<file path="src/rtl/lcd_timing_controller.sv">
// Display timing sequencer: cascaded slot/column/row counters, blank flags, DISPSTAT/VCOUNT
// state, and the line/frame/blank event pulses that drive IRQs and DMA triggers.
module lcd_timing_controller #(
  parameter int SLOTS     = 4,
  parameter int H_TOTAL   = 308,
  parameter int H_VISIBLE = 240,
  parameter int V_TOTAL   = 228,
  parameter int V_VISIBLE = 160
) (
  input  logic        clock,
  input  logic        rst_b,
  input  logic        enable,
  input  logic        dispstat_wr,
  input  logic [15:0] dispstat_wdata,
  output logic [15:0] dispstat,
  output logic [7:0]  vcount,
  output logic [8:0]  col,
  output logic [1:0]  slot,
  output logic        hblank,
  output logic        vblank,
  output logic        vcount_match,
  output logic        start_row,
  output logic        new_frame,
  output logic        frame,
  output logic        irq_vblank,
  output logic        irq_hblank,
  output logic        irq_vcount,
  output logic        dma_hblank_req,
  output logic        dma_vblank_req
);

  localparam logic [1:0] SLOT_LAST    = 2'(SLOTS - 1);
  localparam logic [8:0] COL_LAST     = 9'(H_TOTAL - 1);
  localparam logic [8:0] COL_HVIS     = 9'(H_VISIBLE);
  localparam logic [7:0] ROW_LAST     = 8'(V_TOTAL - 1);
  localparam logic [7:0] ROW_VVIS     = 8'(V_VISIBLE);
  localparam logic [7:0] ROW_VBL_LAST = 8'(V_TOTAL - 2);

  logic [1:0] slot_q, slot_d, slot_nx;
  logic [8:0] col_q, col_d, col_nx;
  logic [7:0] vcount_q, vcount_d, vcount_nx;
  logic       frame_q, frame_d;
  logic [7:0] lyc_q, lyc_d;
  logic       vcnt_ie_q, vcnt_ie_d;
  logic       hblank_ie_q, hblank_ie_d;
  logic       vblank_ie_q, vblank_ie_d;
  logic       start_row_q, start_row_d;
  logic       hbl_ent_q, hbl_ent_d;
  logic       hbl_pulse, vbl_pulse;
  logic       unused_wdata;

  assign unused_wdata = ^{dispstat_wdata[7:6], dispstat_wdata[2:0]};

  always_comb begin
    slot_nx   = slot_q;
    col_nx    = col_q;
    vcount_nx = vcount_q;
    if (slot_q == SLOT_LAST) begin
      slot_nx = 2'd0;
      if (col_q == COL_LAST) begin
        col_nx    = 9'd0;
        vcount_nx = (vcount_q == ROW_LAST) ? 8'd0 : vcount_q + 8'd1;
      end else begin
        col_nx = col_q + 9'd1;
      end
    end else begin
      slot_nx = slot_q + 2'd1;
    end
  end

  // Event registers capture "next position is an event" and hold through stalls,
  // so a deferred event is presented on the next enabled cycle.
  always_comb begin
    slot_d      = slot_q;
    col_d       = col_q;
    vcount_d    = vcount_q;
    frame_d     = frame_q;
    start_row_d = start_row_q;
    hbl_ent_d   = hbl_ent_q;
    if (enable) begin
      slot_d      = slot_nx;
      col_d       = col_nx;
      vcount_d    = vcount_nx;
      start_row_d = (slot_nx == 2'd0) && (col_nx == 9'd0);
      hbl_ent_d   = (slot_nx == 2'd0) && (col_nx == COL_HVIS);
      if ((slot_nx == 2'd0) && (col_nx == 9'd0) && (vcount_nx == 8'd0)) begin
        frame_d = ~frame_q;
      end
    end
  end

  always_comb begin
    lyc_d       = lyc_q;
    vcnt_ie_d   = vcnt_ie_q;
    hblank_ie_d = hblank_ie_q;
    vblank_ie_d = vblank_ie_q;
    if (dispstat_wr) begin
      lyc_d       = dispstat_wdata[15:8];
      vcnt_ie_d   = dispstat_wdata[5];
      hblank_ie_d = dispstat_wdata[4];
      vblank_ie_d = dispstat_wdata[3];
    end
  end

  always_ff @(posedge clock or negedge rst_b) begin
    if (!rst_b) begin
      slot_q      <= 2'd0;
      col_q       <= 9'd0;
      vcount_q    <= 8'd0;
      frame_q     <= 1'b0;
      lyc_q       <= 8'd0;
      vcnt_ie_q   <= 1'b0;
      hblank_ie_q <= 1'b0;
      vblank_ie_q <= 1'b0;
      start_row_q <= 1'b0;
      hbl_ent_q   <= 1'b0;
    end else begin
      slot_q      <= slot_d;
      col_q       <= col_d;
      vcount_q    <= vcount_d;
      frame_q     <= frame_d;
      lyc_q       <= lyc_d;
      vcnt_ie_q   <= vcnt_ie_d;
      hblank_ie_q <= hblank_ie_d;
      vblank_ie_q <= vblank_ie_d;
      start_row_q <= start_row_d;
      hbl_ent_q   <= hbl_ent_d;
    end
  end

  assign slot         = slot_q;
  assign col          = col_q;
  assign vcount       = vcount_q;
  assign frame        = frame_q;
  assign hblank       = (col_q >= COL_HVIS);
  assign vblank       = (vcount_q >= ROW_VVIS) && (vcount_q <= ROW_VBL_LAST);
  assign vcount_match = (vcount_q == lyc_q);

  // Gating uses the current register values, so a same-cycle write cannot qualify its own event.
  assign start_row      = start_row_q & enable;
  assign new_frame      = start_row & (vcount_q == 8'd0);
  assign hbl_pulse      = hbl_ent_q & enable;
  assign vbl_pulse      = start_row & (vcount_q == ROW_VVIS);
  assign irq_vblank     = vbl_pulse & vblank_ie_q;
  assign irq_hblank     = hbl_pulse & hblank_ie_q;
  assign irq_vcount     = start_row & vcount_match & vcnt_ie_q;
  assign dma_hblank_req = hbl_pulse & (vcount_q < ROW_VVIS);
  assign dma_vblank_req = vbl_pulse;

  assign dispstat = {lyc_q, 2'b00, vcnt_ie_q, hblank_ie_q, vblank_ie_q,
                     vcount_match, hblank, vblank};

endmodule

</file>
<file path="config.mk">
export PLATFORM = ihp-sg13g2
export DESIGN_NAME = lcd_timing_controller
export DESIGN_NICKNAME = d
export VERILOG_FILES = /design/src/rtl/lcd_timing_controller.sv
export SDC_FILE = /design/constraint.sdc
export NUM_CORES = 1
export LEC_CHECK = 0
export BUFFER_PORTS_ARGS = -buffer_cell sg13g2_buf_4
export CAP_MARGIN = 20
export CORE_MARGIN = 30
export CORE_UTILIZATION = 55
export CTS_CLUSTER_DIAMETER = 100
export DETAILED_ROUTE_END_ITERATION = 6
export PLACE_DENSITY = 0.95
export SLEW_MARGIN = 20
export SYNTH_ARGS = -nofsm -noshare
export SYNTH_HDL_FRONTEND = slang
export SYNTH_SLANG_ARGS = --single-unit
</file>
<file path="constraint.sdc">
create_clock -name clock -period 2.53 [get_ports clock]
set_clock_uncertainty 0.2 [all_clocks]
set_input_delay 0.1265 -clock clock [delete_from_list [all_inputs] [get_ports clock]]
set_output_delay 0.1265 -clock clock [all_outputs]
set_load 0.03 [all_outputs]
</file>
---- After elaboration in Yosys (flattened, before gate mapping) ----
Index checks and enable logic that the tools add are counted.
storage, ports and cells
  bits of input ports ..................... 20
  logic and storage cells ................. 48
  bits in registers ....................... 33
  output and inout bits ................... 46
cells by class
  mux-type cells .......................... 6
  reductions and logical operators ........ 9
  magnitude comparators ................... 4
  bitwise logic cells ..................... 10
  eq/ne operators ......................... 6
  add/subtract/negate cells ............... 3
operators by type and width
  operator                                                           count
  2-to-1 mux 8 bit                                                   3
  2-to-1 mux 9 bit                                                   2
  equality test 8 bit, second input constant                         2
  zero test 8 bit                                                    2
  adder 9 x 1 -> 9 bit, second input constant                        1
  bitwise AND 1 bit                                                  9
  equality test 9 x 8 -> 1 bit, second input constant                1
  equality test 9 bit, second input constant                         1
  greater-or-equal comparator 9 x 8 -> 1 bit, second input constant  1
  zero test 9 bit                                                    1
  adder 8 x 1 -> 8 bit, second input constant                        1
  equality test 8 bit                                                1
  greater-or-equal comparator 8 bit, second input constant           1
  less-or-equal comparator 8 bit, second input constant              1
  < comparator 8 bit, second input constant                          1
  logical AND 1 bit                                                  4
  adder 2 x 1 -> 2 bit, second input constant                        1
  equality test 2 bit, second input constant                         1
  zero test 2 bit                                                    1
  2-to-1 mux 2 bit                                                   1
  AND reduction 2 bit                                                1
  NOT 1 bit                                                          1

---- Logic depth before layout (Yosys ltp) ----
Gate-level depths: netlist of the first run.
  depth after elaboration ................. 7
  mapped depth ............................ 7
  mapped depth without buffers ............ 6

---- Least setup slack after synthesis of the first run ----
OpenSTA, ideal clock, no wires.
  path type ............................... flip-flop to output port
  start ................................... register vcount_q[2] (netlist: vcount[2])
  end ..................................... output irq_vblank
  data required time ...................... 2.204 ns
  buffers on the path ..................... 0
  setup slack ............................. 0.962 ns
  arrival ................................. 1.242 ns
  stages on the path, launching flop included .. 5
  path through ............................ dfrbpq_1 nor3_1 nand3_1 nor3_1 and2_1
on the way
  word-level cells in the longest chain between the ends .. 3
RTL lines
  element                 line  text
  from (decl)             41    logic [7:0] vcount_q, vcount_d, vcount_nx;
  from (signal assigned)  120   vcount_q <= vcount_d;
  equality test 8 bit     143   assign vbl_pulse = start_row & (vcount_q == ROW_VVIS);
  bitwise AND 1 bit       143
  net dma_vblank_req      29    output logic dma_vblank_req
  bitwise AND 1 bit       144   assign irq_vblank = vbl_pulse & vblank_ie_q;
  to (decl)               25    output logic irq_vblank,
The timed path passes the listed nets, and every way through them passes these cells.

---- Final worst setup path of the first run ----
  start ................................... register vcount_q[2] (netlist: vcount[2])
  end ..................................... output irq_vblank
on the way
  word-level cells in the longest chain between the ends .. 3
RTL lines
  element              line
  equality test 8 bit  143
  bitwise AND 1 bit    143
  bitwise AND 1 bit    144
Every way passes these cells.

==> reports/results.ini, run 1 <==
[outcome]
status = completed

[clocking]
ctsResizeCount = 0
cts_tree = done
htreeDepth = 3
clk_path_buf_depth = 2
cts_buffers = 9
path_clk_slew_ns = 0.04
cts_root_buf = buf_4
cts.sinks = 33
clk_latency_ns = 0.22
hold_buffers = 17
post-cts-setup-buffer-count = 0

[timing]
rsz0062_at_grt = false
slew_headroom_pct = 88.3
finalCritPeriodShare_pct = 65.1
slew_viol_final = 0
fmax_mhz = 607
timing.hold.ws_ns = 0.0856
worstMarginPinSlew_ns = 0.294
drv_fanout = 0
finalCriticalPeriod_ns = 1.65
hold_viol = 0
finalSetupTns_ns = 0
finalSetupViolCount = 0

[drt]
wl_per_cell_um = 29.1
ant_nets = 0
dr.pass1.iters = 4
viasPerCell = 5.83
drtIter0Drc = 81
route.detailed.drc = 0
vias = 1527
drt_wl_total_um = 7620

[power_and_ir_drop]
finalPower_mw = 1.41
powerDensity_nw_per_um2 = 320
p_leak_nw = 106
sw_frac_of_total_pct = 23.7
p_sw_uw = 335
clkPwrFrac_pct = 18.8
p_int_mw = 1.08
power_frac_comb_pct = 20.2
vdd_drop_max_uv = 1410
power_frac_seq_pct = 61.0

[synth]
ys_types = 28
syn_area_um2 = 3160
avgSynthCellArea_um2 = 18.1
synth_top_cell_area_share_pct = 51.2
yosysSeqAreaShare_pct = 51.2
syn_inst = 174
yosys_warnings = 1
synth-seq-cells = 33
netlist.top_cell.by_area = dfrbpq_1
synth.area.top_cells = dfrbpq_1 (51%), xnor2_1 (8.3%), mux2_1 (8.0%), nand4_1 (3.4%), o21ai_1 (2.9%)

[floorplanning]
io_pins = 66
start_util_pct = 58.3
die-height_um = 136
tapCellCount = 0
fp.dieW_um = 136
core-area_um2 = 5410
core.rowCount = 19
dieArea_um2 = 18400

[finish]
antenna_cells = 0
final_cells = 262
layout-area-overhead-vs-synth_pct = 39.7
final_cell_mix = buf_4 (67), dfrbpq_1 (33), xnor2_1 (18), dlygate4sd3_1 (17), mux2_1 (14)
nNetsFinal = 277
final_common_cell = buf_4
layout-drive-gt1-share_pct = 27.5

[worst_hold_path]
hold_start = frame
hold_path_class = flop to flop

[place]
dp.cells = 229
gp_congestion = 0.542
portBuffers = 58
dp_hpwl_um = 5660

[setup_path]
crit_top_cell = nor3_1
crit_arrival_ns = 1.32
end_kind = output port
cp_slowest_stage_delay_ns = 0.27
startpoint_type = flop
crit_fanout = 8
cp_cell_sequence = nor3_1 -> nand3_1 -> nor3_1 -> and2_1 -> buf_4
crit_type = flop to output port
crit_buf_inv = 1
cp_slowest_cell = nor3_1
startpoint = vcount[2]
r2r_start = slot[0]
critPathTopFamily = simple AND/OR/NAND/NOR gates
crit_required_ns = 2.20

[job]
maxCapViolCount = 0

[grt]
grtUsageTotal_pct = 5.84
antenna_found_initial = 0
grt-ovfl-total = 0
grt_max_degree = 9
grt_pass1_wl_um = 11500
grt_pass1_vias = 1586

[worst register-to-register path: stages (launching register included)]
cell and delay, ns:
dfrbpq_1 0.25, nand4_1 0.23, nor2_2 0.18, and2_1 0.24, mux2_1 0.15, nand4_1 0.13, xnor2_1 0.12
[cells in the mapped netlist, drive strengths merged]
cell	n
nand3	7
and2	6
o21ai	10
nand2b	5
dfrbpq	33
or3	1
nor3	8
buf	12
and3	4
inv	6
tielo	1
nand4	10
mux2	14
a21o	5
and4	2
a22oi	1
nor2b	1
xor2	2
a21oi	4
nor2	11
xnor2	18
nand2	11
nor4	2
[flip-flops by register name (all words and copies together) (netlist names)]
signal	cells
vblank_ie_q	1
lyc_q	8
vcnt_ie_q	1
col	9
slot	2
hbl_ent_q	1
vcount	8
frame	1
start_row_q	1
hblank_ie_q	1
[worst paths after layout]
| check | to | slack [ns] | depth (start not counted) |
|---|---|---|---|
| worst min register to register | frame | 0.09 | 1 |
| max in group asynchronous | lyc_q[4] | 1.16 | 5 |
| worst min-delay path | frame | 0.09 | 1 |
| worst max register to register | frame | 0.92 | 6 |
| worst max-delay path | irq_vblank | 0.88 | 5 |
| min in group asynchronous | slot[1] | 0.27 | 2 |
[through the flow]
| step | util (%) | instance area, um2 | setup slack [ns] |
|---|---|---|---|
| after detailed placement | 73.2 | 3960 | 0.980 |
| after CTS | 81.5 | 4410 | 0.914 |
| final | 81.5 | 4410 | 0.883 |
| after global routing | 81.5 | 4410 | 0.781 |
| after global placement | 73.2 | 3960 | 1.02 |
| after floorplan | - | 3160 | 0.962 |
[final cells by class]
class	instances	area, um2
Inverter	6	32.7
Multi-Input combinational cell	122	1400
Timing Repair Buffer	83	1180
Clock buffer	9	131
Tie cell	2	14.5
Clock inverter	7	38.1
Sequential cell	33	1620
Fill cell	183	1000
[power groups by stage]
stage / clock, mW / sequential (mW) / combinational (mW)
floorplan: 0 / 0.916 / 0.0777
global placement: 0 / 0.866 / 0.261
detailed placement: 0 / 0.869 / 0.268
CTS: 0.271 / 0.861 / 0.287
global route: 0.295 / 0.871 / 0.304
finish: 0.265 / 0.861 / 0.285
[metal layers]
layer | up-vias | wire length [um] | global-route usage, %
Metal5 | - | 20 | 0
Metal4 | 2 | 170 | 0
Metal3 | 36 | 3120 | 8.44
Metal2 | 689 | 4310 | 15.8
Metal1 | 800 | - | -
[kinds of logic after synthesis]
group / share of synthesized area (%)
and+or+nand+nor: 20.6
DFF: 51.2
AOI/OAI and AO/OA: 6.38
xor gates and xnor gates: 9.20
buffers and inverters: 4.31
muxes: 8.05
other: 0.230
(Power assumes the default switching activity.)
==> run 2, diff against run 1 <==
CORE_UTILIZATION = 51   (was 55)
PLACE_DENSITY = 0.91   (was 0.95)
clock period = 1.55 ns   (was 2.53 ns; I/O delays follow)
==> reports/results.ini, run 2 (same netlist as run 1, synthesis figures left out) <==
[finish]
layout-area-overhead-vs-synth_pct = 44.8  ; was 39.7%
antenna_cells = 0  ; unchanged
final_cell_mix = buf_4 (67), dfrbpq_1 (32), buf_1 (24), xnor2_1 (18), dlygate4sd3_1 (16)  ; was buf_4 (67), dfrbpq_1 (33), xnor2_1 (18), dlygate4sd3_1 (17), mux2_1 (14)
layout-drive-gt1-share_pct = 28.8  ; was 27.5%
largest_register_ffs = 9  ; unchanged
utilization_pct = 77.3  ; was 81.5%
final_cells = 281  ; was 262
final_common_cell = buf_4  ; unchanged
final_area_um2 = 4570  ; was 4410 um2
nNetsFinal = 296  ; was 277
fill_cells = 224  ; was 183

[timing]
finalCriticalPeriod_ns = 1.51
drv_fanout = 0  ; unchanged
finalSetupViolCount = 0  ; unchanged
timing.hold.ws_ns = 0.0878  ; was 0.0856 ns
slew_viol_final = 0  ; unchanged
slew_headroom_pct = 90.9  ; was 88.3%
worstMarginPinSlew_ns = 0.228  ; was 0.294 ns
hold_viol = 0  ; unchanged
finalCritPeriodShare_pct = 97.5
finalSetupTns_ns = 0  ; unchanged
fmax_mhz = 662

[setup_path]
startpoint = enable  ; was vcount[2]
critPathTopFamily = simple AND/OR/NAND/NOR gates  ; unchanged
r2r_start = col[1]  ; was slot[0]
cp_slowest_stage_delay_ns = 0.35  ; was 0.27 ns
crit_fanout = 7  ; was 8
crit_type = primary input to output port  ; was flop to output port
crit_required_ns = 1.27  ; was 2.20 ns
ff2ff_path_depth = 6  ; unchanged
cp_cell_sequence = dlygate4sd3_1 -> buf_4 -> and2_1 -> nand3_1 -> nor3_2 -> and2_1 -> buf_4  ; was nor3_1 -> nand3_1 -> nor3_1 -> and2_1 -> buf_4
startpoint_type = primary input  ; was flop
ff2ff_setup_slack_ns = 0.06  ; was 0.92 ns
rr_endpoint = vcount[2]  ; was frame
crit_arrival_ns = 1.23  ; was 1.32 ns
cp_slowest_cell = dlygate4sd3_1  ; was nor3_1
end_kind = output port  ; unchanged
crit_buf_inv = 3  ; was 1

[drt]
route.detailed.drc = 0  ; unchanged
ant_nets = 0  ; unchanged
dr.pass1.iters = 4  ; unchanged
drtIter0Drc = 95  ; was 81
drt_wl_total_um = 7930  ; was 7620 um
wl_per_cell_um = 28.2  ; was 29.1 um
vias = 1624  ; was 1527
viasPerCell = 5.78  ; was 5.83

[grt]
grt_max_degree = 9  ; unchanged
grt_pass1_wl_um = 11400  ; was 11500 um
antenna_found_initial = 0  ; unchanged
grt_pass1_vias = 1573  ; was 1586
grt-ovfl-total = 0  ; unchanged
grtUsageTotal_pct = 5.47  ; was 5.84%

[floorplanning]
core.rowCount = 20  ; was 19
core-area_um2 = 5910  ; was 5410 um2
dieArea_um2 = 19200  ; was 18400 um2
tapCellCount = 0  ; unchanged
io_pins = 66  ; unchanged
die-height_um = 139  ; was 136 um
start_util_pct = 53.4  ; was 58.3%
fp.dieW_um = 139  ; was 136 um

[clocking]
cts_tree = done  ; unchanged
path_clk_slew_ns = 0.04  ; about the same
cts.sinks = 33  ; unchanged
clk_path_buf_depth = 2  ; unchanged
clk_latency_ns = 0.23  ; was 0.22 ns
htreeDepth = 3  ; unchanged
cts_buffers = 9  ; unchanged
cts_root_buf = buf_4  ; unchanged

[outcome]
status = completed  ; unchanged

[worst_hold_path]
min_to = frame  ; unchanged
hold_start = frame  ; unchanged
hold_path_class = flop to flop  ; unchanged
worstHoldPathCells = 1  ; unchanged

[job]
maxCapViolCount = 0  ; unchanged

[place]
dp.cells = 246  ; was 229
dp_hpwl_um = 5890  ; was 5660 um
gp_congestion = 0.525  ; was 0.542
portBuffers = 58  ; unchanged
post_dp_cell_area_um2 = 4090  ; was 3960 um2

[power_and_ir_drop]
powerDensity_nw_per_um2 = 512  ; was 320 nW/um2
vdd_drop_max_uv = 2750  ; was 1410 uV
p_leak_nw = 128  ; was 106 nW

## run 2: cell count changes in the layout (fill, tap and decap cells not counted), sizes merged
cell         previous run  this run
dlygate4sd3            17        16
buf                    75        95
## run 2: worst reg2reg max path, delay by kind of cell (launching register included)
family,cells,stage delay (ns)
and+or+nand+nor,5,0.88
DFF,1,0.19
AOI/OAI and AO/OA,1,0.10
## run 2: cell type report
| type | instances | area [um2] | share of cell area [%] |
|---|---|---|---|
| Clock buffer | 9 | 131 | 2.86 |
| Inverter | 6 | 32.7 | 0.714 |
| Timing Repair Buffer | 102 | 1310 | 28.7 |
| Tie cell | 2 | 14.5 | 0.317 |
| Multi-Input combinational cell | 122 | 1420 | 31.2 |
| Clock inverter | 7 | 38.1 | 0.833 |
| Sequential cell | 33 | 1620 | 35.4 |
## run 2: per-stage QoR
| step | setup WS (ns) | total power [mW] |
|---|---|---|
| 2_1_floorplan | 0.0309 | 1.62 |
| 3_3_place_gp | 0.134 | 1.87 |
| 3_5_place_dp | 0.120 | 1.89 |
| 4_1_cts | 0.00458 | 2.35 |
| 5_1_grt | -0.0384 | 2.43 |
| 6_report | 0.0389 | 2.34 |
## run 2: worst max path at each step
stage / to / depth (start not counted)
6_report: irq_vblank / 7
5_1_grt: irq_vblank / 5
4_1_cts: irq_vcount / 6
3_5_place_dp: frame / 6
3_3_place_gp: frame / 6
2_1_floorplan: irq_vblank / 4
## run 2: report_power, final
part | internal [mW] | total (mW) | switching (mW)
Clock | 0.226 | 0.437 | 0.211
Combinational | 0.248 | 0.534 | 0.285
Sequential | 1.30 | 1.37 | 0.0717
## run 2: per-layer routing
metal / share of wire (%) / routed length [um] / vias up / global-route usage, %
Metal1: - / - / 833 / -
Metal2: 57 / 4540 / 735 / 15.3
Metal3: 39 / 3060 / 56 / 7.51
Metal4: 4.2 / 330 / 0 / 0
Metal5: 0 / 0 / - / 0
## run 2: what timing repair did
item | 4_1_cts | 5_1_grt
setup buffers | 0 | 3
pin swaps | 0 | 2
endpoints found under the hold margin | 25 | 0
setup endpoints to repair | 2 | 4
gates resized for setup | 2 | 7
hold buffers | 16 | 0
